### config.mk
export PLATFORM = asap7
export DESIGN_NAME = pipe_ctrl_flat
export DESIGN_NICKNAME = d
export VERILOG_FILES = /design/src/rtl/pipe_ctrl_pkg.sv /design/src/rtl/pipe_ctrl_if.sv /design/src/rtl/pipe_ctrl_hazard_det.sv /design/src/rtl/pipe_ctrl.sv /design/src/flat_wrapper.sv
export SDC_FILE = /design/constraint.sdc
export NUM_CORES = 1
export LEC_CHECK = 0
export BUFFER_PORTS_ARGS = -buffer_cell BUFx2_ASAP7_75t_R
export CAP_MARGIN = 20
export CORE_MARGIN = 2
export CORE_UTILIZATION = 30
export CORNER = BC
export CTS_CLUSTER_DIAMETER = 5
export DETAILED_ROUTE_END_ITERATION = 10
export PLACE_DENSITY = 0.51
export SYNTH_ARGS = -nofsm -noshare
export SYNTH_HDL_FRONTEND = slang
export SYNTH_SLANG_ARGS = --single-unit
### constraint.sdc
# times in ps, capacitances in fF
create_clock -name clk -period 435 [get_ports clk]
set_clock_uncertainty 20 [all_clocks]
set_input_delay 87 -clock clk [delete_from_list [all_inputs] [get_ports clk]]
set_output_delay 87 -clock clk [all_outputs]
set_load 0.5 [all_outputs]
### src/rtl/pipe_ctrl_pkg.sv
// rtl/pipe_ctrl_pkg.sv - shared states, control encodings and NOP/x0 constants
package pipe_ctrl_pkg;

  typedef enum logic [1:0] {
    RUN   = 2'd0,
    DWAIT = 2'd1,
    HALT  = 2'd2
  } state_t;

  localparam logic [31:0] INST_NOP = 32'h0000_0013;
  localparam logic [4:0]  REG_X0   = 5'd0;

  typedef struct packed {
    logic pc_stall;
    logic if_id_stall;
    logic if_id_flush;
    logic id_ex_flush;
    logic ex_mem_stall;
    logic mem_wb_flush;
  } ctrl_t;

  // Whole-pipe control patterns, one per priority level
  localparam ctrl_t CTRL_NONE       = 6'b000000;
  localparam ctrl_t CTRL_FREEZE     = 6'b110011;
  localparam ctrl_t CTRL_JUMP       = 6'b001100;
  localparam ctrl_t CTRL_LOAD_USE   = 6'b110100;
  localparam ctrl_t CTRL_FETCH_MISS = 6'b101000;
  localparam ctrl_t CTRL_RESET      = 6'b001100;

endpackage

### src/rtl/pipe_ctrl_if.sv
// rtl/pipe_ctrl_if.sv - pipeline status inputs and stall/flush controls
interface pipe_ctrl_if;

  logic [4:0] id_rs1;
  logic [4:0] id_rs2;
  logic       id_rs1_used;
  logic       id_rs2_used;
  logic [4:0] ex_rd;
  logic       ex_mem_read;
  logic       ex_jump_en;
  logic       imem_ready;
  logic       mem_req;
  logic       mem_ready;

  logic       pc_stall;
  logic       if_id_stall;
  logic       if_id_flush;
  logic       id_ex_flush;
  logic       ex_mem_stall;
  logic       mem_wb_flush;

  // master is the datapath reporting status, slave is the controller
  modport master (
    output id_rs1, id_rs2, id_rs1_used, id_rs2_used, ex_rd, ex_mem_read,
    output ex_jump_en, imem_ready, mem_req, mem_ready,
    input  pc_stall, if_id_stall, if_id_flush, id_ex_flush, ex_mem_stall, mem_wb_flush
  );

  modport slave (
    input  id_rs1, id_rs2, id_rs1_used, id_rs2_used, ex_rd, ex_mem_read,
    input  ex_jump_en, imem_ready, mem_req, mem_ready,
    output pc_stall, if_id_stall, if_id_flush, id_ex_flush, ex_mem_stall, mem_wb_flush
  );

endinterface

### src/rtl/pipe_ctrl_hazard_det.sv
// rtl/pipe_ctrl_hazard_det.sv - combinational load-use hazard compare
module hazard_det
  import pipe_ctrl_pkg::*;
(
  input  logic [4:0] id_rs1,
  input  logic [4:0] id_rs2,
  input  logic       id_rs1_used,
  input  logic       id_rs2_used,
  input  logic [4:0] ex_rd,
  input  logic       ex_mem_read,
  output logic       load_use
);

  logic rs1_hit;
  logic rs2_hit;

  assign rs1_hit  = id_rs1_used & (id_rs1 == ex_rd);
  assign rs2_hit  = id_rs2_used & (id_rs2 == ex_rd);
  // x0 is never a real producer, so a load to it cannot create a hazard
  assign load_use = ex_mem_read & (ex_rd != REG_X0) & (rs1_hit | rs2_hit);

endmodule

### src/rtl/pipe_ctrl.sv
// rtl/pipe_ctrl.sv - pipeline stall/flush controller with data-memory wait FSM
module pipe_ctrl
  import pipe_ctrl_pkg::*;
#(
  parameter int TIMEOUT = 255,
  parameter int CNT_W   = 16
) (
  input  logic             clk,
  input  logic             reset,
  pipe_ctrl_if.slave       pif,
  output logic             bus_err,
  output logic [CNT_W-1:0] stall_cnt,
  output logic [CNT_W-1:0] flush_cnt
);

  localparam int WAIT_W = $clog2(TIMEOUT + 1);

  state_t            state;
  logic [WAIT_W-1:0] wait_cnt;
  logic              lu_prev;
  logic              load_use;
  logic              hold;
  logic              freeze;
  logic              jump_flush;
  logic              lu_fire;
  ctrl_t             ctrl;

  hazard_det u_hazard_det (
    .id_rs1      (pif.id_rs1),
    .id_rs2      (pif.id_rs2),
    .id_rs1_used (pif.id_rs1_used),
    .id_rs2_used (pif.id_rs2_used),
    .ex_rd       (pif.ex_rd),
    .ex_mem_read (pif.ex_mem_read),
    .load_use    (load_use)
  );

  assign hold       = pif.mem_req & ~pif.mem_ready;
  assign freeze     = (state == HALT) | hold;
  assign jump_flush = ~freeze & pif.ex_jump_en;
  // The bubble just inserted sits in EX next cycle, so a repeat is never a new hazard
  assign lu_fire    = ~freeze & ~pif.ex_jump_en & load_use & ~lu_prev;

  always_comb begin
    ctrl = CTRL_NONE;
    if (!reset)
      ctrl = CTRL_RESET;
    else if (freeze)
      ctrl = CTRL_FREEZE;
    else if (pif.ex_jump_en)
      ctrl = CTRL_JUMP;
    else if (lu_fire)
      ctrl = CTRL_LOAD_USE;
    else if (!pif.imem_ready)
      ctrl = CTRL_FETCH_MISS;
  end

  assign pif.pc_stall     = ctrl.pc_stall;
  assign pif.if_id_stall  = ctrl.if_id_stall;
  assign pif.if_id_flush  = ctrl.if_id_flush;
  assign pif.id_ex_flush  = ctrl.id_ex_flush;
  assign pif.ex_mem_stall = ctrl.ex_mem_stall;
  assign pif.mem_wb_flush = ctrl.mem_wb_flush;

  always_ff @(posedge clk or negedge reset) begin
    if (!reset) begin
      state    <= RUN;
      wait_cnt <= '0;
      bus_err  <= 1'b0;
    end else begin
      case (state)
        RUN: begin
          if (hold) begin
            state    <= DWAIT;
            wait_cnt <= '0;
          end
        end
        DWAIT: begin
          if (pif.mem_ready) begin
            state <= RUN;
          end else begin
            wait_cnt <= wait_cnt + 1'b1;
            if (wait_cnt == WAIT_W'(TIMEOUT - 1)) begin
              state   <= HALT;
              bus_err <= 1'b1;
            end
          end
        end
        HALT: begin
          bus_err <= 1'b1;
        end
        default: begin
          state <= RUN;
        end
      endcase
    end
  end

  always_ff @(posedge clk or negedge reset) begin
    if (!reset) begin
      lu_prev   <= 1'b0;
      stall_cnt <= '0;
      flush_cnt <= '0;
    end else begin
      lu_prev <= lu_fire;
      if (ctrl.pc_stall && (stall_cnt != '1))
        stall_cnt <= stall_cnt + 1'b1;
      if (jump_flush && (flush_cnt != '1))
        flush_cnt <= flush_cnt + 1'b1;
    end
  end

endmodule

### src/flat_wrapper.sv
// flat-port wrapper written by rule: the top's interface ports become plain ports
module pipe_ctrl_flat import pipe_ctrl_pkg::*;
#(
  parameter int TIMEOUT = 255,
  parameter int CNT_W   = 16
)
  (clk, reset, bus_err, stall_cnt, flush_cnt, pif_id_rs1, pif_id_rs2, pif_id_rs1_used, pif_id_rs2_used, pif_ex_rd, pif_ex_mem_read, pif_ex_jump_en, pif_imem_ready, pif_mem_req, pif_mem_ready, pif_pc_stall, pif_if_id_stall, pif_if_id_flush, pif_id_ex_flush, pif_ex_mem_stall, pif_mem_wb_flush);
  pipe_ctrl_if pif_i ();
  input  logic clk;
  input  logic reset;
  output logic bus_err;
  output logic [CNT_W-1:0] stall_cnt;
  output logic [CNT_W-1:0] flush_cnt;
  input wire logic [$bits(pif_i.id_rs1)-1:0] pif_id_rs1;
  input wire logic [$bits(pif_i.id_rs2)-1:0] pif_id_rs2;
  input wire logic [$bits(pif_i.id_rs1_used)-1:0] pif_id_rs1_used;
  input wire logic [$bits(pif_i.id_rs2_used)-1:0] pif_id_rs2_used;
  input wire logic [$bits(pif_i.ex_rd)-1:0] pif_ex_rd;
  input wire logic [$bits(pif_i.ex_mem_read)-1:0] pif_ex_mem_read;
  input wire logic [$bits(pif_i.ex_jump_en)-1:0] pif_ex_jump_en;
  input wire logic [$bits(pif_i.imem_ready)-1:0] pif_imem_ready;
  input wire logic [$bits(pif_i.mem_req)-1:0] pif_mem_req;
  input wire logic [$bits(pif_i.mem_ready)-1:0] pif_mem_ready;
  output wire logic [$bits(pif_i.pc_stall)-1:0] pif_pc_stall;
  output wire logic [$bits(pif_i.if_id_stall)-1:0] pif_if_id_stall;
  output wire logic [$bits(pif_i.if_id_flush)-1:0] pif_if_id_flush;
  output wire logic [$bits(pif_i.id_ex_flush)-1:0] pif_id_ex_flush;
  output wire logic [$bits(pif_i.ex_mem_stall)-1:0] pif_ex_mem_stall;
  output wire logic [$bits(pif_i.mem_wb_flush)-1:0] pif_mem_wb_flush;
  assign pif_i.id_rs1 = pif_id_rs1;
  assign pif_i.id_rs2 = pif_id_rs2;
  assign pif_i.id_rs1_used = pif_id_rs1_used;
  assign pif_i.id_rs2_used = pif_id_rs2_used;
  assign pif_i.ex_rd = pif_ex_rd;
  assign pif_i.ex_mem_read = pif_ex_mem_read;
  assign pif_i.ex_jump_en = pif_ex_jump_en;
  assign pif_i.imem_ready = pif_imem_ready;
  assign pif_i.mem_req = pif_mem_req;
  assign pif_i.mem_ready = pif_mem_ready;
  assign pif_pc_stall = pif_i.pc_stall;
  assign pif_if_id_stall = pif_i.if_id_stall;
  assign pif_if_id_flush = pif_i.if_id_flush;
  assign pif_id_ex_flush = pif_i.id_ex_flush;
  assign pif_ex_mem_stall = pif_i.ex_mem_stall;
  assign pif_mem_wb_flush = pif_i.mem_wb_flush;
  pipe_ctrl #(.TIMEOUT(TIMEOUT), .CNT_W(CNT_W)) u_core (.clk(clk), .reset(reset), .pif(pif_i), .bus_err(bus_err), .stall_cnt(stall_cnt), .flush_cnt(flush_cnt));
endmodule
==> results of run 1 <==
==> power groups by stage <==
stage               Combinational (W)  Sequential [W]  Clock (W)
finish                       0.000108        0.000171  0.0000919
floorplan                   0.0000731        0.000172          0
global placement             0.000110        0.000174          0
CTS                          0.000110        0.000171  0.0000947
detailed placement           0.000110        0.000175          0
global route                 0.000115        0.000173  0.0000990
==> cell usage in the layout (no fill, tap or decap), types with 2 or more instances in the layout <==
cell,instances
DFFASRHQNx1,44
AOI21x1,2
NAND2x1,8
XNOR2x1,4
XNOR2x2,26
OR2x2,9
BUFx4,5
AND4x1,3
NOR2x1,6
OR5x1,6
OR4x1,11
OAI21x1,10
OA21x2,4
BUFx2,64
XOR2x2,2
AND3x1,6
OR3x1,16
TIEHIx1,44
AND2x2,16
AO21x1,6
INVx1,45
==> path summary, 6_finish.rpt <==
kind	endpoint	slack, ps	cells past startpoint
worst max-delay path	pif_pc_stall	96	7
worst min-delay path	u_core.flush_cnt[15]$_DFFE_PN0P_	19	1
worst max register to register	u_core.stall_cnt[14]$_DFFE_PN0P_	151	7
worst min register to register	u_core.flush_cnt[15]$_DFFE_PN0P_	19	1
max in group asynchronous	u_core.bus_err$_DFFE_PN0P_	293	2
min in group asynchronous	u_core.stall_cnt[12]$_DFFE_PN0P_	35	1
==> cells in the mapped netlist <==
cell type	n	area, sq um
OR3x1	16	1.40
BUFx6f	1	0.146
AO32x1	1	0.117
OA211x2	1	0.117
AO22x1	1	0.131
DFFASRHQNx1	44	16.7
AND3x1	6	0.525
AOI21x1	2	0.233
OR5x1	6	0.700
AO21x1	6	0.525
XOR2x2	2	0.321
OAI22x1	1	0.146
OR4x1	11	1.12
OA21x2	4	0.408
NAND2x2	1	0.146
INVx1	45	1.97
XNOR2x2	26	4.17
NAND2x1	8	0.700
OR2x2	9	0.787
BUFx2	3	0.219
XNOR2x1	4	0.700
AND4x1	3	0.306
AND3x2	1	0.102
NOR2x1	6	0.525
OAI21x1	10	1.17
TIEHIx1	1	0.0437
AND2x2	16	1.40
OR3x2	1	0.102
AOI22x1	1	0.146
AND5x1	1	0.117
==> flip-flops by register name, summed over array words and instances, names as in the netlist <==
register	count
u_core.flush_cnt	16
u_core.stall_cnt	16
u_core.bus_err	1
u_core.lu_prev	1
u_core.wait_cnt	8
u_core.state	2
==> per-stage QoR <==
| step | utilization | power, W | instance area [sq um] |
|---|---|---|---|
| 6_report | 0.392 | 0.000370 | 44.4 |
| 5_1_grt | 0.392 | 0.000387 | 44.4 |
| 4_1_cts | 0.392 | 0.000376 | 44.4 |
| 3_5_place_dp | 0.385 | 0.000285 | 43.6 |
| 3_3_place_gp | 0.385 | 0.000284 | 43.6 |
| 2_1_floorplan | - | 0.000245 | 37.0 |
==> metal layers <==
metal	up-vias	track usage	routed length [um]
M7	-	0	0
M6	0	0	0
M5	0	0.0170	44
M4	50	0.0189	54
M3	109	0.0757	343
M2	1316	0.0810	269
M1	937	-	-
==> layout make-up <==
class,instances,area (sq um)
clock buffer,8,0.831
fill,607,68.8
inverter,45,1.97
multi-input combinational,144,16.1
sequential,44,16.7
tap,78,2.27
tie,44,1.92
timing repair buffer,63,4.61
==> cell families (layout without fill, tap and decap cells) <==
family	after synthesis	after routing	share of synthesized area
AO/OA/AOI/OAI	27	27	0.0850
XOR/XNOR	32	32	0.148
buffers and inverters	49	116	0.0663
flip-flops	44	44	0.474
other	1	44	0.00124
AND/OR/NAND/NOR	85	85	0.226
==> results.md, run 1 <==
- Max_slew headroom: 0.702
- Starting Density: 0.311
- Yosys Warn Count: 1
- Synth cell types: 30
- Drt first pass iters: 2
- Reg-to-Reg Start: u_core.stall_cnt[2]$_DFFE_PN0P_
- Sequential-to-total area share from yosys stat: 0.474
- WHS: 19.4 ps
- Logic pwr share: 0.291
- Total gr overflow: 0
- Final std cells w/o fill: 426
- Share of layout cells above drive strength 1: 0.379
- Min-delay src: u_core.flush_cnt[15]$_DFFE_PN0P_
- Setup TNS: 0 ps
- Setup WS pre-CTS: 95.3 ps
- Clk pwr share: 0.248
- First DRT Iteration DRCs: 37
- Crit path buf inv count: 2
- Synthesized instance count: 238
- Internal Power: 0.000256 W
- Peak supply drop: 0.00420 V
- Crit path time final: 339 ps
- Row count: 39
- Resize count post-CTS: 0
- Clock-pin slew on the worst setup and hold paths: 18 ps
- Final worst setup slack: 95.8 ps
- Total GRT Usage: 0.0392
- HP Class: register to register
- Detailed Route WL: 711 um
- Die Y: 14.8 um
- CTS tree: built
- Net Switching: 0.000115 W
- Dpl cells: 418
- First-pass GRT wire length: 1.15 mm
- Status: completed
- IO buf count: 62
- Insertion delay of the later-clocked pin in the worst-skew pair: 42 ps
- Core Region: 113 sq um
- Gpl congestion: 0.559
- Clk sink count: 44
- Post-DP HPWL: 573 um
- Cts bufs inserted: 5
- Leak: 23.4 nW
- Post-CTS setup buffer count: 0
- Vias: 2412
- Final ANT Viol Nets: 0
- Worst Setup Start Kind: input port
- Count of final setup violators: 0
- Critical path data required time: 328 ps
- Slew Viols, Final: 0
- Vias in the first global route: 2219
- Switching share of power: 0.309
- Area Overhead vs Synth: 26.2%
- Measured slew at the worst slew-check pin: 95.5 ps
- Worst setup startpoint: pif_ex_rd[4]
- Number of diodes: 0
- WP data arrival: 232 ps
- DRC viols: 0
- Power per cell area: 8350 nW/um^2
- Fin nets: 371
- Max Fclk: 2950 MHz
- Pin count of the biggest net entering global routing: 29
- Vias per cell: 5.66
- I/O pin count: 63
- Seq cells post-synth: 44
- Total die area: 220 sq um
- CTS H-Tree Depth: 2
- Cell Chain, Critical Path: BUFx2 -> XNOR2x2 -> AND4x1 -> AO32x1 -> AO21x1 -> AND3x1 -> BUFx2
- Cell family with most CP delay: simple AND/OR/NAND/NOR gates
- Largest stage delay on the critical path: 27 ps
- Die W: 14.8 um
- Max Root-Sink Buffers: 2
- Fin crit share: 0.780
- WL/cell: 1.67 um
- Reg power frac: 0.461
- Maxcap violations: 0
- Synthesized area: 35.2 sq um
- Slowest-stage cell, CP: AND3x1
- Hold Fails Final Rpt: 0
- Hold_buf cts: 0
- Crit-path max FO: 3
- RSZ-0062 raised after global routing: no
- Worst setup EP type: output port
- Crit path top cell by count: BUFx2
- CTS root buf: BUFx4
- Critical Setup Path Class: input port to output port
- Avg Cell Area, Syn: 0.148 sq um
Note: power is estimated with default switching activity, not from simulation.
==> run 2: changes to the inputs <==
Clock period 435 ps to 345 ps, I/O delays scaled along.
==> run 2 against run 1 <==
Effect of this change:
- die area stayed put
- sequential share of layout area is 0.28 points lower
- routed wire length is 1.3% lower
- via count is 1.6% lower
- non-clock buffer count is 1 higher
- cell count is 0.23% higher
- critical path depth is 1 lower
- critical path type is now register to output port
- critical endpoint unchanged
==> results.md, run 2 (same netlist as run 1, synthesis figures left out) <==
- Status: completed (unchanged)
- Hold Fails Final Rpt: 0 (unchanged)
- Gpl congestion: 0.553 (was 0.559)
- Clk sink count: 44 (unchanged)
- Detailed Route WL: 702 um (was 711 um)
- WL/cell: 1.64 um (was 1.67 um)
- Total GRT Usage: 0.0392 (about the same)
- CTS H-Tree Depth: 2 (unchanged)
- Worst Setup Start Kind: register (was input port)
- Worst r2r dst: u_core.stall_cnt[14]$_DFFE_PN0P_ (unchanged)
- Hold_buf cts: 0 (unchanged)
- Die Y: 14.8 um (unchanged)
- Clock-pin slew on the worst setup and hold paths: 20 ps (was 18 ps)
- Fin crit share: 0.924
- CTS root buf: BUFx4 (unchanged)
- Number of diodes: 0 (unchanged)
- Total gr overflow: 0 (unchanged)
- Vias: 2373 (was 2412)
- Top Registers: u_core.flush_cnt (16), u_core.stall_cnt (16), u_core.wait_cnt (8) (unchanged)
- Total die area: 220 sq um (unchanged)
- Pin count of the biggest net entering global routing: 23 (was 29)
- Share of layout cells above drive strength 1: 0.381 (was 0.379)
- R2r worst-path depth: 7 (unchanged)
- Die W: 14.8 um (unchanged)
- CTS tree: built (unchanged)
- First-pass GRT wire length: 1.14 mm (was 1.15 mm)
- Crit path time final: 319 ps
- I/O pin count: 63 (unchanged)
- Post-CTS setup buffer count: 0 (unchanged)
- Maxcap violations: 0 (unchanged)
- WL M4: 49 um (was 54 um)
- Commonest non-fill, non-tap cell in the layout: BUFx2 (unchanged)
- Fin nets: 372 (was 371)
- HP Class: input port to asynchronous set/reset pin (was register to register)
- Insertion delay of the later-clocked pin in the worst-skew pair: 43 ps (was 42 ps)
- CP endpoint: pif_pc_stall (unchanged)
- Worst setup EP type: output port (unchanged)
- Resize count post-CTS: 0 (unchanged)
- M3 WL: 323 um (was 343 um)
- Leak: 23.8 nW (was 23.4 nW)
- Cts bufs inserted: 5 (unchanged)
- Reg-to-Reg Start: u_core.stall_cnt[2]$_DFFE_PN0P_ (unchanged)
- Slew Viols, Final: 0 (unchanged)
- Final ANT Viol Nets: 0 (unchanged)
- Row count: 39 (unchanged)
- Flop2flop setup slack: 61 ps (was 151 ps)
- Area Overhead vs Synth: 27.2% (was 26.2%)
- Setup TNS: 0 ps (unchanged)
- Placed cell areas: 43.7 sq um (was 43.6 sq um)
- Drt first pass iters: 3 (was 2)
- RSZ-0062 raised after global routing: no (unchanged)
- Post-DP HPWL: 574 um (was 573 um)
- Vias in the first global route: 2274 (was 2219)
- Commonest cells after routing, fill and taps aside: 62 x BUFx2, 45 x INVx1, 44 x DFFASRHQNx1, 44 x TIEHIx1, 26 x XNOR2x2 (was 64 x BUFx2, 45 x INVx1, 44 x DFFASRHQNx1, 44 x TIEHIx1, 26 x XNOR2x2)
- Max Root-Sink Buffers: 2 (unchanged)
- Count of final setup violators: 0 (unchanged)
- Peak supply drop: 0.00550 V (was 0.00420 V)
- Critical Setup Path Class: register to output port (was input port to output port)
- Core Region: 113 sq um (unchanged)
- Measured slew at the worst slew-check pin: 51.2 ps (was 95.5 ps)
- M2 WL: 274 um (was 269 um)
- Starting Density: 0.311 (unchanged)
- Power per cell area: 11100 nW/um^2 (was 8350 nW/um^2)
- Worst setup startpoint: u_core.state[1]$_DFFE_PN0P_ (was pif_ex_rd[4])
- IO buf count: 62 (unchanged)
- Final instance area: 44.7 sq um (was 44.4 sq um)
- Vias per cell: 5.56 (was 5.66)
- Max_slew headroom: 0.840 (was 0.702)
- Critical path data required time: 256 ps (was 328 ps)
- DRC viols: 0 (unchanged)
- First DRT Iteration DRCs: 42 (was 37)
- Crit-path max FO: 4 (was 3)
- Number of fill cells: 589 (was 607)
- Max Fclk: 3140 MHz
- WP data arrival: 230 ps (was 232 ps)
[run 2: how the worst min path moves through the flow]
stage | start | endpoint | slack (ps) | depth (start not counted)
after floorplan | u_core.stall_cnt[15]$_DFFE_PN0P_ | u_core.stall_cnt[15]$_DFFE_PN0P_ | 18 | 1
after global placement | u_core.flush_cnt[15]$_DFFE_PN0P_ | u_core.flush_cnt[15]$_DFFE_PN0P_ | 19 | 1
after detailed placement | u_core.flush_cnt[15]$_DFFE_PN0P_ | u_core.flush_cnt[15]$_DFFE_PN0P_ | 19 | 1
after CTS | reset | u_core.stall_cnt[4]$_DFFE_PN0P_ | 8 | 1
after global routing | reset | u_core.stall_cnt[4]$_DFFE_PN0P_ | 6 | 1
final | reset | u_core.stall_cnt[13]$_DFFE_PN0P_ | 7 | 1
[run 2: worst max-delay path: stages (launching register included)]
cell         delay (ps)
DFFASRHQNx1          50
INVx1                16
AOI22x1              20
AND5x1               33
AO21x1               22
AND3x1               27
BUFx2                17
[run 2: final cells by class]
type	count	area (sq um)	area share
Sequential cell	44	16.7	0.373
Clock buffer	7	0.977	0.0218
Tap cell	78	2.27	0.0508
Clock inverter	1	0.102	0.00228
Multi-Input combinational cell	144	16.1	0.360
Inverter	45	1.97	0.0440
Tie cell	44	1.92	0.0430
Timing Repair Buffer	64	4.69	0.105
[run 2: metrics by stage]
step | std cells | util | hold slack (ps) | setup slack, ps | total power (W)
4_1_cts | 427 | 0.395 | 7.64 | 23.8 | 0.000502
6_report | 427 | 0.395 | 7.07 | 26.4 | 0.000495
2_1_floorplan | 281 | - | 17.8 | 70.6 | 0.000309
3_5_place_dp | 419 | 0.386 | 19.2 | 41.1 | 0.000359
3_3_place_gp | 419 | 0.386 | 19.4 | 42.4 | 0.000358
5_1_grt | 427 | 0.395 | 6.41 | 17.0 | 0.000517
[run 2: report_power, final]
part | switching [W] | leakage, nW | internal, W
Sequential | 0.0000273 | 5.13 | 0.000188
Combinational | 0.0000570 | 17.7 | 0.0000793
Clock | 0.0000671 | 0.919 | 0.0000763
[run 2: routing by layer]
layer | track usage | share of wire | vias up
M5 | 0.0212 | 0.078 | 0
M4 | 0.0175 | 0.070 | 52
M7 | 0 | 0 | -
M2 | 0.0829 | 0.39 | 1278
M6 | 0 | 0 | 0
M3 | 0.0717 | 0.46 | 103
M1 | - | - | 940
==> run 3: changes to the inputs <==
Settings changed: BUFFER_PORTS_ARGS -buffer_cell BUFx2_ASAP7_75t_R to default, DONT_BUFFER_PORTS from default to 1, PLACE_DENSITY 0.51 to 0.46.
==> run 3 against run 2 <==
Effect of this change:
- design area shrank 10%
- fmax grew 4.9%
- cell count shrank 15%
- sequential share of layout area grew 4.2 points
- routed wire length shrank 2.0%
- sequential power is essentially flat
- highest routed layer unchanged
- first-iteration DRC count grew 17%
- critical endpoint unchanged
- critical path type unchanged
- count of clock-buffer cells in the layout grew 1
- non-clock buffer count shrank 63
- register-to-register slack gained 4 ps
==> results.md, run 3 (same netlist as run 1, synthesis figures left out) <==
- Commonest cells after routing, fill and taps aside: 45 x INVx1, 44 x DFFASRHQNx1, 44 x TIEHIx1 (was 62 x BUFx2, 45 x INVx1, 44 x DFFASRHQNx1, 44 x TIEHIx1, 26 x XNOR2x2)
- Clk sink count: 44 (unchanged)
- Slowest-stage cell, CP: DFFASRHQNx1 (unchanged)
- Slew Viols, Final: 0 (unchanged)
- Drt first pass iters: 4 (was 3)
- I/O pin count: 63 (unchanged)
- Worst r2r dst: u_core.stall_cnt[8]$_DFFE_PN0P_ (was u_core.stall_cnt[14]$_DFFE_PN0P_)
- Post-DP HPWL: 541 um (was 574 um)
- Final worst setup slack: 41.2 ps (was 26.4 ps)
- CTS H-Tree Depth: 2 (unchanged)
- Reg power frac: 0.461 (was 0.435)
- Cts bufs inserted: 5 (unchanged)
- Count of final setup violators: 0 (unchanged)
- Cell Chain, Critical Path: INVx1 -> AOI22x1 -> AND5x1 -> AO21x1 -> AND3x1 (was INVx1 -> AOI22x1 -> AND5x1 -> AO21x1 -> AND3x1 -> BUFx2)
- Internal Power: 0.000330 W (was 0.000344 W)
- Vias in the first global route: 2058 (was 2274)
- Status: completed (unchanged)
- Flop2flop setup slack: 66 ps (was 61 ps)
- Total die area: 220 sq um (unchanged)
- Vias: 2162 (was 2373)
- Largest stage delay on the critical path: 50 ps (about the same)
- WL/cell: 1.89 um (was 1.64 um)
- Peak supply drop: 0.00439 V (was 0.00550 V)
- CTS root buf: BUFx4 (unchanged)
- Setup WS pre-CTS: 68.3 ps (was 41.1 ps)
- Detailed Route WL: 688 um (was 702 um)
- Power per cell area: 11600 nW/um^2 (was 11100 nW/um^2)
- WP data arrival: 215 ps (was 230 ps)
- Critical Setup Path Class: register to output port (unchanged)
- Core Region: 113 sq um (unchanged)
- Max Root-Sink Buffers: 2 (unchanged)
- Reg-to-Reg Start: u_core.stall_cnt[2]$_DFFE_PN0P_ (unchanged)
- Pin count of the biggest net entering global routing: 45 (was 23)
- Row count: 39 (unchanged)
- Starting Density: 0.311 (unchanged)
- Worst setup startpoint: u_core.state[1]$_DFFE_PN0P_ (unchanged)
- Die W: 14.8 um (unchanged)
- Net Switching: 0.000138 W (was 0.000151 W)
- First-pass GRT wire length: 1.08 mm (was 1.14 mm)
- Min-delay src: pif_mem_req
- Total GRT Usage: 0.0379 (was 0.0392)
- CP endpoint: pif_pc_stall (unchanged)
- Cell family with most CP delay: simple AND/OR/NAND/NOR gates (unchanged)
- Switching share of power: 0.295 (was 0.306)
- Clk pwr share: 0.319 (was 0.290)
- Top Registers: u_core.flush_cnt (16), u_core.stall_cnt (16), u_core.wait_cnt (8) (unchanged)
- Max_slew headroom: 0.517 (was 0.840)
- Vias per cell: 5.94 (was 5.56)
- Fin crit share: 0.880 (was 0.924)
- Commonest non-fill, non-tap cell in the layout: INVx1 (was BUFx2)
- DRC viols: 0 (unchanged)
- Post-CTS setup buffer count: 0 (unchanged)
- Logic pwr share: 0.220 (was 0.275)
- R2r worst-path depth: 7 (unchanged)
- HP Class: input port to register (was input port to asynchronous set/reset pin)
- Final ANT Viol Nets: 0 (unchanged)
- Crit path buf inv count: 1 (was 2)
- IO buf count: 0 (was 62)
- Clock-pin slew on the worst setup and hold paths: 19 ps (was 20 ps)
- Gpl congestion: 0.535 (was 0.553)
- Measured slew at the worst slew-check pin: 154 ps (was 51.2 ps)
- Final core utilization: 0.355 (was 0.395)
- Die Y: 14.8 um (unchanged)
- Total gr overflow: 0 (unchanged)
- Fin nets: 309 (was 372)
- Crit-path max FO: 4 (unchanged)
- Critical path data required time: 256 ps (about the same)
- RSZ-0062 raised after global routing: no (unchanged)
- Maxcap violations: 0 (unchanged)
- Setup TNS: 0 ps (unchanged)
- Worst setup EP type: output port (unchanged)
- First DRT Iteration DRCs: 49 (was 42)
- Crit path time final: 304 ps (was 319 ps)
- Worst Setup Start Kind: register (unchanged)
- Max Fclk: 3290 MHz (was 3140 MHz)
- Insertion delay of the later-clocked pin in the worst-skew pair: 44 ps (was 43 ps)
- Number of diodes: 0 (unchanged)
- CTS tree: built (unchanged)
- Hold Fails Final Rpt: 0 (unchanged)
- Share of layout cells above drive strength 1: 0.245 (was 0.381)
- Leak: 20.5 nW (was 23.8 nW)
- Area Overhead vs Synth: 14.3% (was 27.2%)
- Levels on crit path: 5 (was 6)
run 3: repair_timing:
item,4_1_cts,5_1_grt
gates resized for setup,0,0
endpoints found under the hold margin,44,0
endpoints found under the setup margin,0,0
hold buffers,1,0
run 3: power by group through the flow:
| stage | registers (W) | logic [W] | clock network [W] |
|---|---|---|---|
| floorplan | 0.000216 | 0.0000921 | 0 |
| global placement | 0.000220 | 0.000101 | 0 |
| detailed placement | 0.000220 | 0.000101 | 0 |
| CTS | 0.000216 | 0.000106 | 0.000154 |
| global route | 0.000218 | 0.000111 | 0.000159 |
| finish | 0.000216 | 0.000103 | 0.000149 |
run 3: how the worst min path moves through the flow:
stage / to / slack [ps] / cells past startpoint
2_1_floorplan: u_core.stall_cnt[15]$_DFFE_PN0P_ / 18 / 1
3_3_place_gp: u_core.flush_cnt[15]$_DFFE_PN0P_ / 20 / 1
3_5_place_dp: u_core.flush_cnt[15]$_DFFE_PN0P_ / 20 / 1
4_1_cts: u_core.state[0]$_DFFE_PN0P_ / 15 / 2
5_1_grt: u_core.state[0]$_DFFE_PN0P_ / 13 / 2
6_report: u_core.state[0]$_DFFE_PN0P_ / 16 / 2
run 3: metrics by stage:
stage / instance area, sq um / cells / hold WS [ps] / total power [W]
CTS: 40.2 / 364 / 14.9 / 0.000476
global route: 40.2 / 364 / 13.2 / 0.000488
global placement: 39.0 / 355 / 19.8 / 0.000321
floorplan: 37.0 / 281 / 17.8 / 0.000309
finish: 40.2 / 364 / 15.9 / 0.000468
detailed placement: 39.0 / 355 / 19.9 / 0.000321
run 3: area by class of cell:
type / count / area, sq um
multi-input combinational: 144 / 16.1
inverter: 45 / 1.97
timing repair buffer: 1 / 0.0729
clock buffer: 8 / 1.15
fill: 559 / 73.0
tie: 44 / 1.92
tap: 78 / 2.27
sequential: 44 / 16.7
run 3: per-layer routing:
metal | global-route usage | wire length, um | vias to the layer above
M7 | 0 | 0 | -
M6 | 0 | 0 | 0
M5 | 0.0211 | 58 | 0
M4 | 0.0178 | 56 | 47
M3 | 0.0660 | 295 | 107
M2 | 0.0829 | 278 | 1194
M1 | - | - | 814
